<file path="config.mk">
export PLATFORM = asap7
export DESIGN_NAME = pc_sequencer_flat
export DESIGN_NICKNAME = d
export VERILOG_FILES = /design/src/rtl/pc_pkg.sv /design/src/rtl/pc_sequencer_if.sv /design/src/rtl/pc_next_mux.sv /design/src/rtl/pc_sequencer.sv /design/src/flat_wrapper.sv
export SDC_FILE = /design/constraint.sdc
export NUM_CORES = 1
export LEC_CHECK = 0
export ABC_CLOCK_PERIOD_IN_PS = 360
export BUFFER_PORTS_ARGS = -buffer_cell BUFx3_ASAP7_75t_R
export CAP_MARGIN = 20
export CORE_ASPECT_RATIO = 0.8
export CORE_MARGIN = 1.2
export CORE_UTILIZATION = 40
export CORNER = BC
export CTS_BUF_LIST = BUFx4_ASAP7_75t_R BUFx8_ASAP7_75t_R BUFx16f_ASAP7_75t_R
export CTS_CLUSTER_DIAMETER = 15
export DETAILED_ROUTE_END_ITERATION = 8
export PLACE_DENSITY = 0.69
export SLEW_MARGIN = 20
export SYNTH_ARGS = -nofsm -noshare
export SYNTH_HDL_FRONTEND = slang
export SYNTH_SLANG_ARGS = --single-unit
</file>
<file path="constraint.sdc">
# times in ps, capacitances in fF
create_clock -name Clk -period 360 [get_ports Clk]
set_input_delay 18 -clock Clk [delete_from_list [all_inputs] [get_ports Clk]]
set_output_delay 18 -clock Clk [all_outputs]
set_load 0.5 [all_outputs]
</file>
<file path="src/rtl/pc_pkg.sv">
// Shared encodings and default vectors for the fetch-stage PC sequencer.
package pc_pkg;

    localparam logic [1:0] ST_RUN   = 2'd0;
    localparam logic [1:0] ST_FLUSH = 2'd1;
    localparam logic [1:0] ST_HALT  = 2'd2;

    typedef enum logic [2:0] {
        SEL_INC,
        SEL_HOLD,
        SEL_BR,
        SEL_J,
        SEL_EXC
    } pc_sel_e;

    localparam logic [31:0] DEF_RESET_VECTOR = 32'h0000_0000;
    localparam logic [31:0] DEF_EXC_VECTOR   = 32'h8000_0180;
    localparam int          DEF_INC          = 4;
    localparam int          DEF_FLUSH_CYCLES = 1;
    localparam int          FLUSH_CNT_W      = 3;

endpackage

</file>
<file path="src/rtl/pc_sequencer_if.sv">
// Control/target inputs and PC outputs between hazard logic, the sequencer and imem.
interface pc_sequencer_if #(
    parameter int WIDTH = 32
);
    logic             Stall;
    logic             BranchTaken;
    logic [WIDTH-1:0] BranchTarget;
    logic             Jump;
    logic [WIDTH-1:0] JumpTarget;
    logic             Exception;
    logic             Halt;
    logic [WIDTH-1:0] PCResult;
    logic [WIDTH-1:0] PCAddResult;
    logic             Flush;
    logic             Valid;
    logic             Misaligned;

    modport master (
        output Stall, BranchTaken, BranchTarget, Jump, JumpTarget, Exception, Halt,
        input  PCResult, PCAddResult, Flush, Valid, Misaligned
    );

    modport slave (
        input  Stall, BranchTaken, BranchTarget, Jump, JumpTarget, Exception, Halt,
        output PCResult, PCAddResult, Flush, Valid, Misaligned
    );
endinterface

</file>
<file path="src/rtl/pc_next_mux.sv">
// Priority next-PC select (Exception > Branch > Jump > Stall > +INC), combinational.
// Misaligned branch/jump targets are replaced by the exception vector.
module pc_next_mux
    import pc_pkg::*;
#(
    parameter int               WIDTH      = 32,
    parameter int               INC        = DEF_INC,
    parameter logic [WIDTH-1:0] EXC_VECTOR = WIDTH'(DEF_EXC_VECTOR)
) (
    input  logic [WIDTH-1:0] pc_i,
    input  logic             stall_i,
    input  logic             br_i,
    input  logic [WIDTH-1:0] br_tgt_i,
    input  logic             j_i,
    input  logic [WIDTH-1:0] j_tgt_i,
    input  logic             exc_i,
    output logic [WIDTH-1:0] next_pc_o,
    output logic             redirect_o,
    output logic             misaligned_o
);
    localparam logic [WIDTH-1:0] ALIGN_MASK = WIDTH'(INC - 1);
    localparam logic [WIDTH-1:0] INC_W      = WIDTH'(INC);

    pc_sel_e          sel;
    logic [WIDTH-1:0] tgt;

    always_comb begin
        sel = SEL_INC;
        if (exc_i)        sel = SEL_EXC;
        else if (br_i)    sel = SEL_BR;
        else if (j_i)     sel = SEL_J;
        else if (stall_i) sel = SEL_HOLD;
    end

    always_comb begin
        tgt          = (sel == SEL_BR) ? br_tgt_i : j_tgt_i;
        misaligned_o = 1'b0;
        redirect_o   = 1'b0;
        next_pc_o    = pc_i;
        case (sel)
            SEL_INC:  next_pc_o = pc_i + INC_W;
            SEL_HOLD: next_pc_o = pc_i;
            SEL_EXC: begin
                redirect_o = 1'b1;
                next_pc_o  = EXC_VECTOR;
            end
            SEL_BR, SEL_J: begin
                redirect_o   = 1'b1;
                misaligned_o = |(tgt & ALIGN_MASK);
                next_pc_o    = misaligned_o ? EXC_VECTOR : tgt;
            end
            default: next_pc_o = pc_i;
        endcase
    end
endmodule

</file>
<file path="src/rtl/pc_sequencer.sv">
// Fetch PC register with redirect flush window and halt state; PC updates one edge
// after the selecting input, PCAddResult is combinational from the PC register.
module pc_sequencer
    import pc_pkg::*;
#(
    parameter int               WIDTH        = 32,
    parameter int               INC          = DEF_INC,
    parameter logic [WIDTH-1:0] RESET_VECTOR = WIDTH'(DEF_RESET_VECTOR),
    parameter logic [WIDTH-1:0] EXC_VECTOR   = WIDTH'(DEF_EXC_VECTOR),
    parameter int               FLUSH_CYCLES = DEF_FLUSH_CYCLES
) (
    input logic           Clk,
    input logic           Reset,
    pc_sequencer_if.slave bus
);
    localparam logic [FLUSH_CNT_W-1:0] CNT_LOAD = FLUSH_CNT_W'(FLUSH_CYCLES - 1);

    logic [WIDTH-1:0]       pc_q, pc_d;
    logic [1:0]             state_q, state_d;
    logic [FLUSH_CNT_W-1:0] cnt_q, cnt_d;
    logic                   mis_q, mis_d;

    logic                   halted;
    logic [WIDTH-1:0]       next_pc;
    logic                   redirect;
    logic                   tgt_mis;

    assign halted = (state_q == ST_HALT);

    // While halted only Exception may move the PC; Halt itself acts as a hold.
    pc_next_mux #(
        .WIDTH      (WIDTH),
        .INC        (INC),
        .EXC_VECTOR (EXC_VECTOR)
    ) u_next_mux (
        .pc_i         (pc_q),
        .stall_i      (bus.Stall | bus.Halt | halted),
        .br_i         (bus.BranchTaken & ~halted),
        .br_tgt_i     (bus.BranchTarget),
        .j_i          (bus.Jump & ~halted),
        .j_tgt_i      (bus.JumpTarget),
        .exc_i        (bus.Exception),
        .next_pc_o    (next_pc),
        .redirect_o   (redirect),
        .misaligned_o (tgt_mis)
    );

    always_comb begin
        pc_d    = next_pc;
        state_d = state_q;
        cnt_d   = cnt_q;
        mis_d   = redirect & tgt_mis;
        if (redirect) begin
            state_d = ST_FLUSH;
            cnt_d   = CNT_LOAD;
        end else if (halted) begin
            state_d = ST_HALT;
        end else if (bus.Halt) begin
            state_d = ST_HALT;
            cnt_d   = '0;
        end else if (state_q == ST_FLUSH) begin
            if (cnt_q == '0) state_d = ST_RUN;
            else             cnt_d   = cnt_q - 1'b1;
        end
    end

    always_ff @(posedge Clk or posedge Reset) begin
        if (Reset) begin
            pc_q    <= RESET_VECTOR;
            state_q <= ST_RUN;
            cnt_q   <= '0;
            mis_q   <= 1'b0;
        end else begin
            pc_q    <= pc_d;
            state_q <= state_d;
            cnt_q   <= cnt_d;
            mis_q   <= mis_d;
        end
    end

    assign bus.PCResult    = pc_q;
    assign bus.PCAddResult = pc_q + WIDTH'(INC);
    assign bus.Flush       = (state_q == ST_FLUSH);
    assign bus.Valid       = (state_q == ST_RUN);
    assign bus.Misaligned  = mis_q;
endmodule

</file>
<file path="src/flat_wrapper.sv">
// flat-port wrapper written by rule: the top's interface ports become plain ports
module pc_sequencer_flat import pc_pkg::*;
#(
    parameter int               WIDTH        = 32,
    parameter int               INC          = DEF_INC,
    parameter logic [WIDTH-1:0] RESET_VECTOR = WIDTH'(DEF_RESET_VECTOR),
    parameter logic [WIDTH-1:0] EXC_VECTOR   = WIDTH'(DEF_EXC_VECTOR),
    parameter int               FLUSH_CYCLES = DEF_FLUSH_CYCLES
)
  (Clk, Reset, bus_Stall, bus_BranchTaken, bus_BranchTarget, bus_Jump, bus_JumpTarget, bus_Exception, bus_Halt, bus_PCResult, bus_PCAddResult, bus_Flush, bus_Valid, bus_Misaligned);
  pc_sequencer_if #(.WIDTH(WIDTH)) bus_i ();
  input logic Clk;
  input logic Reset;
  input wire logic [$bits(bus_i.Stall)-1:0] bus_Stall;
  input wire logic [$bits(bus_i.BranchTaken)-1:0] bus_BranchTaken;
  input wire logic [$bits(bus_i.BranchTarget)-1:0] bus_BranchTarget;
  input wire logic [$bits(bus_i.Jump)-1:0] bus_Jump;
  input wire logic [$bits(bus_i.JumpTarget)-1:0] bus_JumpTarget;
  input wire logic [$bits(bus_i.Exception)-1:0] bus_Exception;
  input wire logic [$bits(bus_i.Halt)-1:0] bus_Halt;
  output wire logic [$bits(bus_i.PCResult)-1:0] bus_PCResult;
  output wire logic [$bits(bus_i.PCAddResult)-1:0] bus_PCAddResult;
  output wire logic [$bits(bus_i.Flush)-1:0] bus_Flush;
  output wire logic [$bits(bus_i.Valid)-1:0] bus_Valid;
  output wire logic [$bits(bus_i.Misaligned)-1:0] bus_Misaligned;
  assign bus_i.Stall = bus_Stall;
  assign bus_i.BranchTaken = bus_BranchTaken;
  assign bus_i.BranchTarget = bus_BranchTarget;
  assign bus_i.Jump = bus_Jump;
  assign bus_i.JumpTarget = bus_JumpTarget;
  assign bus_i.Exception = bus_Exception;
  assign bus_i.Halt = bus_Halt;
  assign bus_PCResult = bus_i.PCResult;
  assign bus_PCAddResult = bus_i.PCAddResult;
  assign bus_Flush = bus_i.Flush;
  assign bus_Valid = bus_i.Valid;
  assign bus_Misaligned = bus_i.Misaligned;
  pc_sequencer #(.WIDTH(WIDTH), .INC(INC), .RESET_VECTOR(RESET_VECTOR), .EXC_VECTOR(EXC_VECTOR), .FLUSH_CYCLES(FLUSH_CYCLES)) u_core (.Clk(Clk), .Reset(Reset), .bus(bus_i));
endmodule
</file>
---- After elaboration in Yosys (flattened, before gate mapping) ----
Index checks and enable logic that the tools add are counted.
storage, ports and cells
  word-level logic and storage cells ...... 50
  flip-flop bits (word level) ............. 38
  input bits .............................. 71
  output and inout port bits .............. 67
cells by class
  reduce and logical (&&, ||, !) cells .... 12
  equality and inequality tests ........... 7
  mux-type cells .......................... 19
  bitwise operators ....................... 6
  add/subtract/negate cells ............... 2
operators by type and width
  operator               count
  $pmux 32 s3            1
  $mux 32                2
  $add 32x3->32 const B  1
  $mux 3                 6
  $mux 2                 7
  $reduce_bool 4->1      2
  $eq 3x2->1 const B     2
  $logic_not 3->1        2
  $reduce_bool 3->1      2
  $reduce_or 2->1        2
  $and 1x1->1            3
  $eq 3x3->1 const B     1
  $mux 1                 3
  $ne 3x2->1 const B     1
  $reduce_and 3->1       1
  $reduce_or 3->1        1
  $sub 3x1->3 const B    1
  $eq 2x1->1 const B     1
  $eq 2x2->1 const B     1
  $logic_not 2->1        1
  $ne 2x2->1 const B     1
  $or 1x1->1             2
  $reduce_and 2->1       1
  $not 1->1              1

---- Logic depth before layout (Yosys ltp) ----
Gate-level depths: netlist of run 1.
  depth in word-level cells ............... 11
  depth in mapped cells ................... 8

---- Hierarchy ----
A second synthesis of run 1 with hierarchy kept.
unflattened totals
  cells, all modules ...................... 416
  area total of the unflattened synthesis .. 51.949 µm²
modules (own cells, without submodules)
  module        seq. area each (µm²)  times used  cells an instance  area each (µm²)
  pc_sequencer  14.405                1           182                27.381
  pc_next_mux   0.000                 1           234                24.567

---- Worst setup path before layout of run 1 ----
Ideal clock, no wire load.
  path kind ............................... flip-flop to flip-flop
  from .................................... reg u_core.pc_q[8] (netlist: u_core.bus.PCResult[8])
  to ...................................... reg u_core.pc_q[22] (netlist: u_core.bus.PCResult[22])
  required time ........................... 345.4 ps
  arrival time ............................ 230.1 ps
  clock period less this slack ............ 244.7 ps
  cell stages (with the launch flop) ...... 7
  setup time .............................. 14.6 ps
  path buffers ............................ 0
  setup slack ............................. 115.3 ps
  path through ............................ DFFASRHQNx1 > OR5x1 > OR4x2 > OR5x2 > NOR2x1 > XNOR2x2 > AO21x2
on the way
  longest elaborated chain between the ends .. 2
RTL lines
  element                        line                source
  start: declaration             pc_sequencer.sv:18  logic [WIDTH-1:0] pc_q, pc_d;
  start signal: assignment       pc_sequencer.sv:74  pc_q <= pc_d;
  $add 32x3->32                  n/a
  named net bus_PCAddResult[22]  flat_wrapper.sv:22  output wire logic [$bits(bus_i.PCAddResult)-1:0] bus_PCAddResult;
  $pmux 32 s3                    pc_next_mux.sv:40   case (sel)
The timed path passes the listed nets, and every way through them passes these cells.
A chain may end at the register's enable or synchronous reset.

---- Worst setup path after layout of run 1 ----
  from .................................... reg u_core.pc_q[8] (netlist: u_core.bus.PCResult[8])
  to ...................................... out bus_PCAddResult[26]
on the way
  longest elaborated chain between the ends .. 1
RTL lines
  element           line                source
  $add 32x3->32     pc_sequencer.sv:82  assign bus.PCAddResult = pc_q + WIDTH'(INC);
  end: declaration  flat_wrapper.sv:22
Every way passes these cells.

==> run_results.csv, run 1 <==
group,metric,value,unit
status,status,"completed",
clock_tree,root_buffer,"BUFx4",
clock_tree,clock_sinks,36,
die,num_rows,33,
logic_synthesis,yosysMostFrequentCell,"AO21x1",
grt,overflow,0,
detailed_routing,wl_m3,535,um
timing,fmax,3170,MHz
worst_setup_path,critical-path-top-delay-family,"simple AND/OR/NAND/NOR gates",
detailed_routing,ant_nets,0,
timing,slew_violations,0,
timing,fin_crit,316,ps
timing,worst_slack,44.4,ps
place,numPortBuffers,133,
grt,grt_max_degree,37,
grt,first_global_vias,3796,
worst_setup_path,arrival,298,ps
clock_tree,clock_path_buffers,2,
power,p_total,341,uW
worst_setup_path,cp_slowest_stage_delay,54,ps
logic_synthesis,ys_warn_count,1,
detailed_routing,drt-pass1-iter-count,4,
job,cap_violations,0,
die,io_pins,138,
timing,tightest_slew,91.9,ps
power,cellLeakagePower,35.7,nW
clock_tree,postCtsSetupBuffers,0,
clock_tree,htreeDepth,2,
timing,finalCritPeriodShare,87.7,%
timing,final_hold_viol_count,0,
detailed_routing,drc_errors,0,
timing,setup_viol,0,
worst_setup_path,cp-end-kind,"primary output",
die,die-area,162,um2
die,core-area,102,um2
logic_synthesis,synth_cell_types,34,
worst_setup_path,startpoint_type,"register",
clock_tree,ctsResizeCount,0,
final_layout,fin_util,56.6,%
worst_setup_path,cp.buffers_inverters,1,
final_layout,antenna_cells,0,
die,die_w,13.9,um
timing,relSlewSlack,71.3,%
clock_tree,cts-buffers-inserted,5,
logic_synthesis,synth_top_cell_area_share,32.2,%
clock_tree,clk_latency,41,ps
worst_setup_path,worstPathMaxFanout,7,
final_layout,drive_gt1_share,48.6,%
logic_synthesis,ys_async_sr_fraction,100,%
detailed_routing,top_layer,"M5",
die,initial_core_util,41.6,%
detailed_routing,routed_wirelength,1210,um
detailed_routing,routedWlPerCell,2.12,um
detailed_routing,viasPerCell,6.97,
logic_synthesis,netlist_instances,340,
logic_synthesis,synth_commonest_cells,"AO21x1 (47), INVx1 (44), AND2x2 (37)",
worst_setup_path,crit_chain,"OR5x1 -> OR4x2 -> OR3x1 -> OR4x1 -> XNOR2x2 -> BUFx3",
logic_synthesis,ys_seq_area_share,32.2,%
detailed_routing,routed-wl-m4,149,um
timing,fin_setup_tns,0,ps
place,dp.final_hpwl,942,um
timing,skew,2.48,ps
place,gp_congestion,0.563,
clock_tree,clkSlewWorstSetupHoldPaths,16,ps
power,ir_worst_vdd,2.46,mV
power,power_density,5900,mW/mm2
worst_setup_path,setup.worst_path.class,"reg -> out",
logic_synthesis,syn-cell-area,42.4,um2
die,die_h,11.6,um
final_layout,nets,574,
worst_setup_path,slowest_stage,"DFFASRHQNx1",
grt,grt_usage,9.00,%
worst_setup_path,cp.required,342,ps
grt,grt_first_pass_wirelength,1910,um
logic_synthesis,avgSynthCellArea,0.125,um2
timing,whs,1.24,ps
detailed_routing,wl_m2,466,um
logic_synthesis,synth_ff_type,"DFFASRHQNx1",
logic_synthesis,synth-seq-cells,36,
logic_synthesis,synth_area_leaders,"DFFASRHQNx1 (32%), AO21x1 (9.7%), XNOR2x2 (7.9%)",
detailed_routing,drt_iter0_drc,116,
min_path,hold_path_class,"in -> async",
place,post-place-ws,89.6,ps
logic_synthesis,yosys.area.top_type,"DFFASRHQNx1",
detailed_routing,num_vias,3973,
final_layout,area_delta_synth_final,36.0,%
timing,rsz0062_at_grt,"false",
clock_tree,cts_tree,"done",
## report_power, final
group	internal, mW	leakage, nW	switching [mW]
combinational	0.0714	31.2	0.0482
clock	0.0587	0.685	0.0499
sequential	0.104	3.80	0.00859
total	0.234	35.7	0.107
## registers in the layout, summed over array words and instances (netlist names)
name,cells
u_core.bus.Misaligned,1
u_core.cnt_q,3
u_core.bus.PCResult,30
u_core.state_q,2
## through the flow
step / area (um2) / std cells
2_1_floorplan: 44.1 / 378
3_3_place_gp: 56.1 / 556
3_5_place_dp: 56.2 / 557
4_1_cts: 57.3 / 567
6_report: 57.7 / 570
5_1_grt: 57.7 / 570
## path summary, 6_finish.rpt
| path | start | to | slack (ps) | cells after the start |
|---|---|---|---|---|
| max | u_core.bus.PCResult[8]$_DFFE_PP0P_ | bus_PCAddResult[26] | 44 | 6 |
| min | Reset | u_core.bus.Misaligned$_DFF_PP0_ | 1 | 3 |
| max reg2reg | u_core.state_q[0]$_DFFE_PP0P_ | u_core.bus.PCResult[9]$_DFFE_PP0P_ | 84 | 6 |
| min reg2reg | u_core.cnt_q[2]$_DFFE_PP0P_ | u_core.cnt_q[2]$_DFFE_PP0P_ | 38 | 1 |
| max in group asynchronous | Reset | u_core.bus.PCResult[15]$_DFFE_PP0P_ | 283 | 5 |
| min in group Clk | bus_BranchTarget[31] | u_core.bus.PCResult[31]$_DFFE_PP0P_ | 1 | 4 |
## final cells by class
type | count | area (um2)
multi-input combinational | 235 | 25.0
sequential | 36 | 13.6
tap | 66 | 1.92
inverter | 44 | 1.92
clock buffer | 8 | 0.889
fill | 588 | 44.3
timing repair buffer | 141 | 12.6
tie | 40 | 1.75
## layout by cell type, fill, tap and decap left out, types with 2 or more instances in the layout
master,count
OA22x2,2
OA211x2,5
OR2x2,11
AOI21x1,2
AO21x1,47
OR5x1,4
AO32x1,15
OAI21x1,11
OA21x2,14
BUFx2,3
OR4x1,9
OR3x1,17
INVx1,44
TIELOx1,4
AND2x2,37
DFFASRHQNx1,36
AO22x1,5
BUFx3,135
TIEHIx1,36
NAND2x1,4
BUFx6f,2
BUFx4,7
NOR2x1,6
XNOR2x2,21
AO221x1,11
AND3x1,4
## logic make-up after synthesis
group                  after synthesis  share of synthesized area, %
other                                2                         0.206
buffers and inverters               67                          8.66
AO/OA/AOI/OAI                      117                          29.9
AND/OR/NAND/NOR                     96                          20.8
flip-flops                          36                          32.2
XOR/XNOR                            22                          8.32
## worst min-delay path: cells and delay by family
kind,cells,cell delay [ps]
buffers and inverters,3,50
## metal layers
metal / vias up / track usage (%)
M1: 1482 / -
M2: 2096 / 20.9
M3: 320 / 17.1
M4: 75 / 3.78
M5: 0 / 2.22
M6: 0 / 0
M7: - / 0
## what timing repair did
action / CTS / global route
hold buffers: 2 / 1
hold endpoints to repair: 3 / 10
setup endpoints to repair: 0 / 0
(Power assumes the default switching activity.)
==> inputs of run 2 (changes only) <==
--- a/config.mk
+++ b/config.mk
@@ -5,8 +5,7 @@
 export SDC_FILE = /design/constraint.sdc
 export NUM_CORES = 1
 export LEC_CHECK = 0
-export ABC_CLOCK_PERIOD_IN_PS = 360
-export BUFFER_PORTS_ARGS = -buffer_cell BUFx3_ASAP7_75t_R
+export ABC_CLOCK_PERIOD_IN_PS = 270
 export CAP_MARGIN = 20
 export CORE_ASPECT_RATIO = 0.8
 export CORE_MARGIN = 1.2
@@ -15,7 +14,7 @@
 export CTS_BUF_LIST = BUFx4_ASAP7_75t_R BUFx8_ASAP7_75t_R BUFx16f_ASAP7_75t_R
 export CTS_CLUSTER_DIAMETER = 15
 export DETAILED_ROUTE_END_ITERATION = 8
-export PLACE_DENSITY = 0.69
+export DONT_BUFFER_PORTS = 1
 export SLEW_MARGIN = 20
 export SYNTH_ARGS = -nofsm -noshare
 export SYNTH_HDL_FRONTEND = slang
==> constraint.sdc (replaced) <==
# times in ps, capacitances in fF
create_clock -name Clk -period 270 [get_ports Clk]
set_input_delay 13.5 -clock Clk [delete_from_list [all_inputs] [get_ports Clk]]
set_output_delay 13.5 -clock Clk [all_outputs]
set_load 0.5 [all_outputs]
==> run_results.csv, run 2 (synthesis results as in run 1) <==
group,metric,value,unit
final_layout,final_area,49.5,um2
worst_setup_path,cp.buffers_inverters,0,
power,cellLeakagePower,28.2,nW
grt,grt_usage,8.47,%
final_layout,area_delta_synth_final,16.8,%
worst_setup_path,critical-path-top-delay-family,"simple AND/OR/NAND/NOR gates",
final_layout,final_cell_mix,"AO21x1 (47), INVx1 (44), BUFx2 (38)",
final_layout,largest_register_ff_count,30,
detailed_routing,num_vias,3641,
detailed_routing,viasPerCell,7.52,
min_path,hp-start,"bus_JumpTarget[5]",
timing,rsz0062_at_grt,"true",
status,status,"complete, but fails checks",
timing,relSlewSlack,71.2,%
die,initial_core_util,41.6,%
worst_setup_path,reg2reg_from,"u_core.bus.PCResult[9]$_DFFE_PP0P_",
timing,skew,3.01,ps
place,numPortBuffers,0,
min_path,hold_path_class,"in -> reg",
detailed_routing,drc_errors,0,
final_layout,n_fill_cell,578,
worst_setup_path,worstPathMaxFanout,6,
worst_setup_path,r2r_end,"u_core.bus.PCResult[21]$_DFFE_PP0P_",
final_layout,final_common_cell,"AO21x1",
worst_setup_path,cp_slowest_stage_delay,47,ps
place,dp_cells,431,
die,die_w,13.9,um
die,die-area,162,um2
status,violations,"setup timing",
worst_setup_path,setup.worst_path.class,"reg -> out",
final_layout,multi_input_area,25.0,um2
final_layout,layout.cells.non_filler,484,
detailed_routing,routed_wirelength,1160,um
worst_setup_path,startpoint_type,"register",
clock_tree,htreeDepth,2,
job,cap_violations,0,
timing,worst_slack,-1.38,ps
grt,grt_first_pass_wirelength,1760,um
timing,fin_crit,271,ps
grt,overflow,0,
worst_setup_path,crit_chain,"OR5x1 -> OR4x2 -> OR3x2 -> OR4x1 -> XNOR2x2",
timing,fmax,3680,MHz
clock_tree,clock_sinks,36,
grt,first_global_vias,3385,
place,gp_congestion,0.559,
final_layout,drive_gt1_share,38.5,%
power,power_density,8380,mW/mm2
worst_setup_path,slowest_stage,"OR5x1",
worst_setup_path,r2r_setup_slack,28,ps
clock_tree,clock_path_buffers,2,
min_path,holdPathStages,3,
detailed_routing,drt-pass1-iter-count,4,
clock_tree,cts_tree,"done",
worst_setup_path,cp-end-kind,"primary output",
place,dp.final_hpwl,869,um
final_layout,ff_latch_area,13.6,um2
timing,setup_viol,2,
min_path,min_to,"u_core.bus.PCResult[5]$_DFFE_PP0P_",
die,die_h,11.6,um
clock_tree,cts-buffers-inserted,5,
timing,fin_setup_tns,-2.50,ps
clock_tree,root_buffer,"BUFx4",
final_layout,nets,488,
worst_setup_path,cp.required,257,ps
worst_setup_path,startpoint,"u_core.bus.PCResult[9]$_DFFE_PP0P_",
die,num_rows,33,
die,core-area,102,um2
grt,grt_max_degree,37,
power,ir_worst_vdd,2.39,mV
detailed_routing,ant_nets,0,
worst_setup_path,arrival,258,ps
worst_setup_path,reg2regPathDepth,7,
detailed_routing,drt_iter0_drc,65,
clock_tree,clkSlewWorstSetupHoldPaths,17,ps
die,io_pins,138,
timing,tightest_slew,92.1,ps
timing,finalCritPeriodShare,101,%
place,place_area,45.1,um2
timing,slew_violations,0,
detailed_routing,routedWlPerCell,2.39,um
clock_tree,clk_latency,42,ps
timing,final_hold_viol_count,0,
final_layout,antenna_cells,0,
run 2: how the worst max path moves through the flow:
| stage | depth (start not counted) | slack (ps) | to |
|---|---|---|---|
| 4_1_cts | 6 | -3 | bus_PCAddResult[24] |
| 3_5_place_dp | 6 | 17 | u_core.bus.PCResult[26]$_DFFE_PP0P_ |
| 3_3_place_gp | 6 | 19 | u_core.bus.PCResult[22]$_DFFE_PP0P_ |
| 5_1_grt | 6 | -8 | bus_PCAddResult[24] |
| 2_1_floorplan | 6 | 25 | u_core.bus.PCResult[22]$_DFFE_PP0P_ |
| 6_report | 5 | -1 | bus_PCAddResult[26] |
run 2: report_power, final:
group          total (mW)  internal (mW)  switching, mW
registers           0.147          0.138        0.00920
clock network       0.150         0.0794         0.0706
logic               0.118         0.0597         0.0583
run 2: timing repair:
item,in CTS,in global routing
pin swaps,7,4
hold buffers,37,1
setup buffers,6,1
setup endpoints to repair,8,9
endpoints found under the hold margin,68,1
gates resized for setup,2,0
run 2: final cells by class:
class	count	share of cell area [%]
Clock buffer	7	1.74
Clock inverter	1	0.147
Inverter	44	3.88
Multi-Input combinational cell	235	50.6
Sequential cell	36	27.5
Tap cell	66	3.88
Tie cell	40	3.53
Timing Repair Buffer	55	8.71
run 2: worst register-to-register path, stage by stage, from the launching register on:
cell and delay, ps:
DFFASRHQNx1 44, OR5x1 47, OR4x2 41, OR5x2 44
BUFx6f 17, INVx1 6, AO32x1 18, AO21x1 14
run 2: metal layers:
metal,vias up,track usage [%],part of all wire [%],wire length [um]
M1,1310,-,-,-
M5,0,3.12,6.3,73
M6,0,0,0,0
M2,1936,19.2,37,430
M4,78,4.75,15,172
M7,-,0,0,0
M3,317,14.8,42,481
run 2: through the flow:
step | setup WS [ps] | total power, mW | util [%] | hold slack (ps)
2_1_floorplan | 25.3 | 0.243 | - | 17.9
3_3_place_gp | 18.7 | 0.254 | 44.3 | 18.6
3_5_place_dp | 17.0 | 0.254 | 44.3 | 18.7
4_1_cts | -3.03 | 0.418 | 48.4 | 0.380
5_1_grt | -8.33 | 0.431 | 48.6 | 1.05
6_report | -1.38 | 0.415 | 48.6 | 1.47
==> inputs of run 3 (changes only) <==
==> constraint.sdc (replaced) <==
# times in ps, capacitances in fF
create_clock -name Clk -period 270 [get_ports Clk]
set_input_delay 13.5 -clock Clk [delete_from_list [all_inputs] [get_ports Clk]]
set_output_delay 13.5 -clock Clk [all_outputs]
set_load 2 [all_outputs]
==> run_results.csv, run 3 (synthesis results as in run 1) <==
group,metric,value,unit
status,status,"complete, but fails checks",
status,violations,"setup timing",
worst_setup_path,cp-end-kind,"primary output",
die,io_pins,138,
timing,setup_viol,5,
timing,tightest_slew,134,ps
die,num_rows,33,
detailed_routing,drt-pass1-iter-count,4,
final_layout,drive_gt1_share,38.8,%
clock_tree,root_buffer,"BUFx4",
final_layout,layout.cells.non_filler,484,
detailed_routing,routed_wirelength,1160,um
timing,relSlewSlack,58.0,%
timing,finalCritPeriodShare,104,%
grt,grt_first_pass_wirelength,1750,um
timing,final_hold_viol_count,0,
worst_setup_path,critical-path-top-delay-family,"simple AND/OR/NAND/NOR gates",
clock_tree,clk_latency,42,ps
worst_setup_path,cp.required,257,ps
place,dp.final_hpwl,869,um
final_layout,largest_register_ff_count,30,
worst_setup_path,slowest_stage,"DFFASRHQNx1",
clock_tree,clock_sinks,36,
power,cellLeakagePower,28.6,nW
clock_tree,clock_path_buffers,2,
clock_tree,cts_tree,"done",
die,initial_core_util,41.6,%
timing,worst_slack,-10.6,ps
power,p_total,410,uW
detailed_routing,num_vias,3611,
final_layout,final_cell_mix,"AO21x1 (47), INVx1 (44), AND2x2 (37)",
place,dp_cells,434,
timing,skew,2.54,ps
worst_setup_path,setup.worst_path.class,"reg -> out",
place,gp_congestion,0.553,
detailed_routing,drc_errors,0,
grt,grt_max_degree,31,
worst_setup_path,startpoint_type,"register",
final_layout,antenna_cells,0,
final_layout,final_common_cell,"AO21x1",
clock_tree,htreeDepth,2,
detailed_routing,drt_iter0_drc,94,
final_layout,area_delta_synth_final,17.0,%
timing,fin_crit,281,ps
worst_setup_path,crit_chain,"OR5x1 -> OR4x1 -> OR4x2 -> OR4x1 -> XNOR2x2 -> BUFx3",
timing,fmax,3560,MHz
min_path,hold_path_class,"in -> reg",
place,numPortBuffers,0,
final_layout,nets,488,
die,core-area,102,um2
grt,grt_usage,8.43,%
worst_setup_path,arrival,267,ps
worst_setup_path,cp_slowest_stage_delay,46,ps
detailed_routing,routedWlPerCell,2.40,um
worst_setup_path,cp_common_cell,"OR4x1",
grt,first_global_vias,3400,
timing,slew_violations,0,
detailed_routing,ant_nets,0,
die,die_h,11.6,um
die,die_w,13.9,um
timing,rsz0062_at_grt,"true",
power,ir_worst_vdd,2.36,mV
grt,overflow,0,
power,power_density,8270,mW/mm2
worst_setup_path,worstPathMaxFanout,6,
die,die-area,162,um2
clock_tree,clkSlewWorstSetupHoldPaths,17,ps
detailed_routing,viasPerCell,7.46,
final_layout,n_fill_cell,561,
clock_tree,cts-buffers-inserted,5,
worst_setup_path,cp.buffers_inverters,1,
job,cap_violations,0,
## run 3: final cells by class
cell class	instances	area, um2	area share, %
clock buffer	6	0.685	1.38
clock inverter	2	0.117	0.235
inverter	44	1.92	3.88
multi-input combinational	235	25.1	50.6
sequential	36	13.6	27.5
tap	66	1.92	3.88
tie	40	1.75	3.53
timing repair buffer	55	4.48	9.02
## run 3: metal layers
layer  routed length (um)  share of wire (%)  global-route usage, %  vias up
M7                      0                  0                      0        -
M6                      0                  0                      0        0
M5                     65                5.6                   2.65        0
M4                    176                 15                   4.97       72
M3                    479                 41                   15.1      307
M2                    438                 38                   18.8     1922
M1                      -                  -                      -     1310
## run 3: worst register-to-register path, delay by kind of cell, from the launching register on
kind	cells	stage delay (ps)
AO/OA/AOI/OAI	2	31
buffers and inverters	3	35
AND/OR/NAND/NOR	3	127
flip-flops	1	46
## run 3: power breakdown
part	internal [mW]	switching [mW]	leakage (nW)	total, mW
Sequential	0.138	0.00966	3.80	0.148
Combinational	0.0595	0.0690	24.2	0.129
Clock	0.0634	0.0707	0.598	0.134
## run 3: per-stage QoR
step | setup slack [ps] | hold WS, ps | util [%] | TNS (ps) | area, um2
5_1_grt | -18.0 | 0.0240 | 48.7 | -83.8 | 49.6
6_report | -10.6 | 1.59 | 48.7 | -38.4 | 49.6
3_5_place_dp | 15.6 | 18.7 | 44.6 | 0 | 45.5
2_1_floorplan | 17.8 | 17.9 | - | 0 | 44.1
4_1_cts | -15.3 | 0.0453 | 48.3 | -61.0 | 49.3
3_3_place_gp | 16.6 | 18.5 | 44.6 | 0 | 45.5
## run 3: final timing paths
kind / from / to / slack, ps / cells past startpoint
worst max register to register: u_core.bus.PCResult[4]$_DFFE_PP0P_ / u_core.bus.PCResult[21]$_DFFE_PP0P_ / 17 / 8
min in group asynchronous: Reset / u_core.bus.Misaligned$_DFF_PP0_ / 3 / 2
worst min-delay path: bus_BranchTarget[7] / u_core.bus.PCResult[7]$_DFFE_PP0P_ / 2 / 4
worst max-delay path: u_core.bus.PCResult[4]$_DFFE_PP0P_ / bus_PCAddResult[31] / -11 / 6
worst min register to register: u_core.cnt_q[2]$_DFFE_PP0P_ / u_core.cnt_q[2]$_DFFE_PP0P_ / 38 / 1
max in group asynchronous: Reset / u_core.bus.PCResult[15]$_DFFE_PP0P_ / 199 / 3
## run 3: timing repair
item	CTS	global route
gates resized for setup	5	0
setup buffers	5	2
pin swaps	8	2
endpoints found under the hold margin	50	2
hold buffers	33	2
setup endpoints to repair	10	12
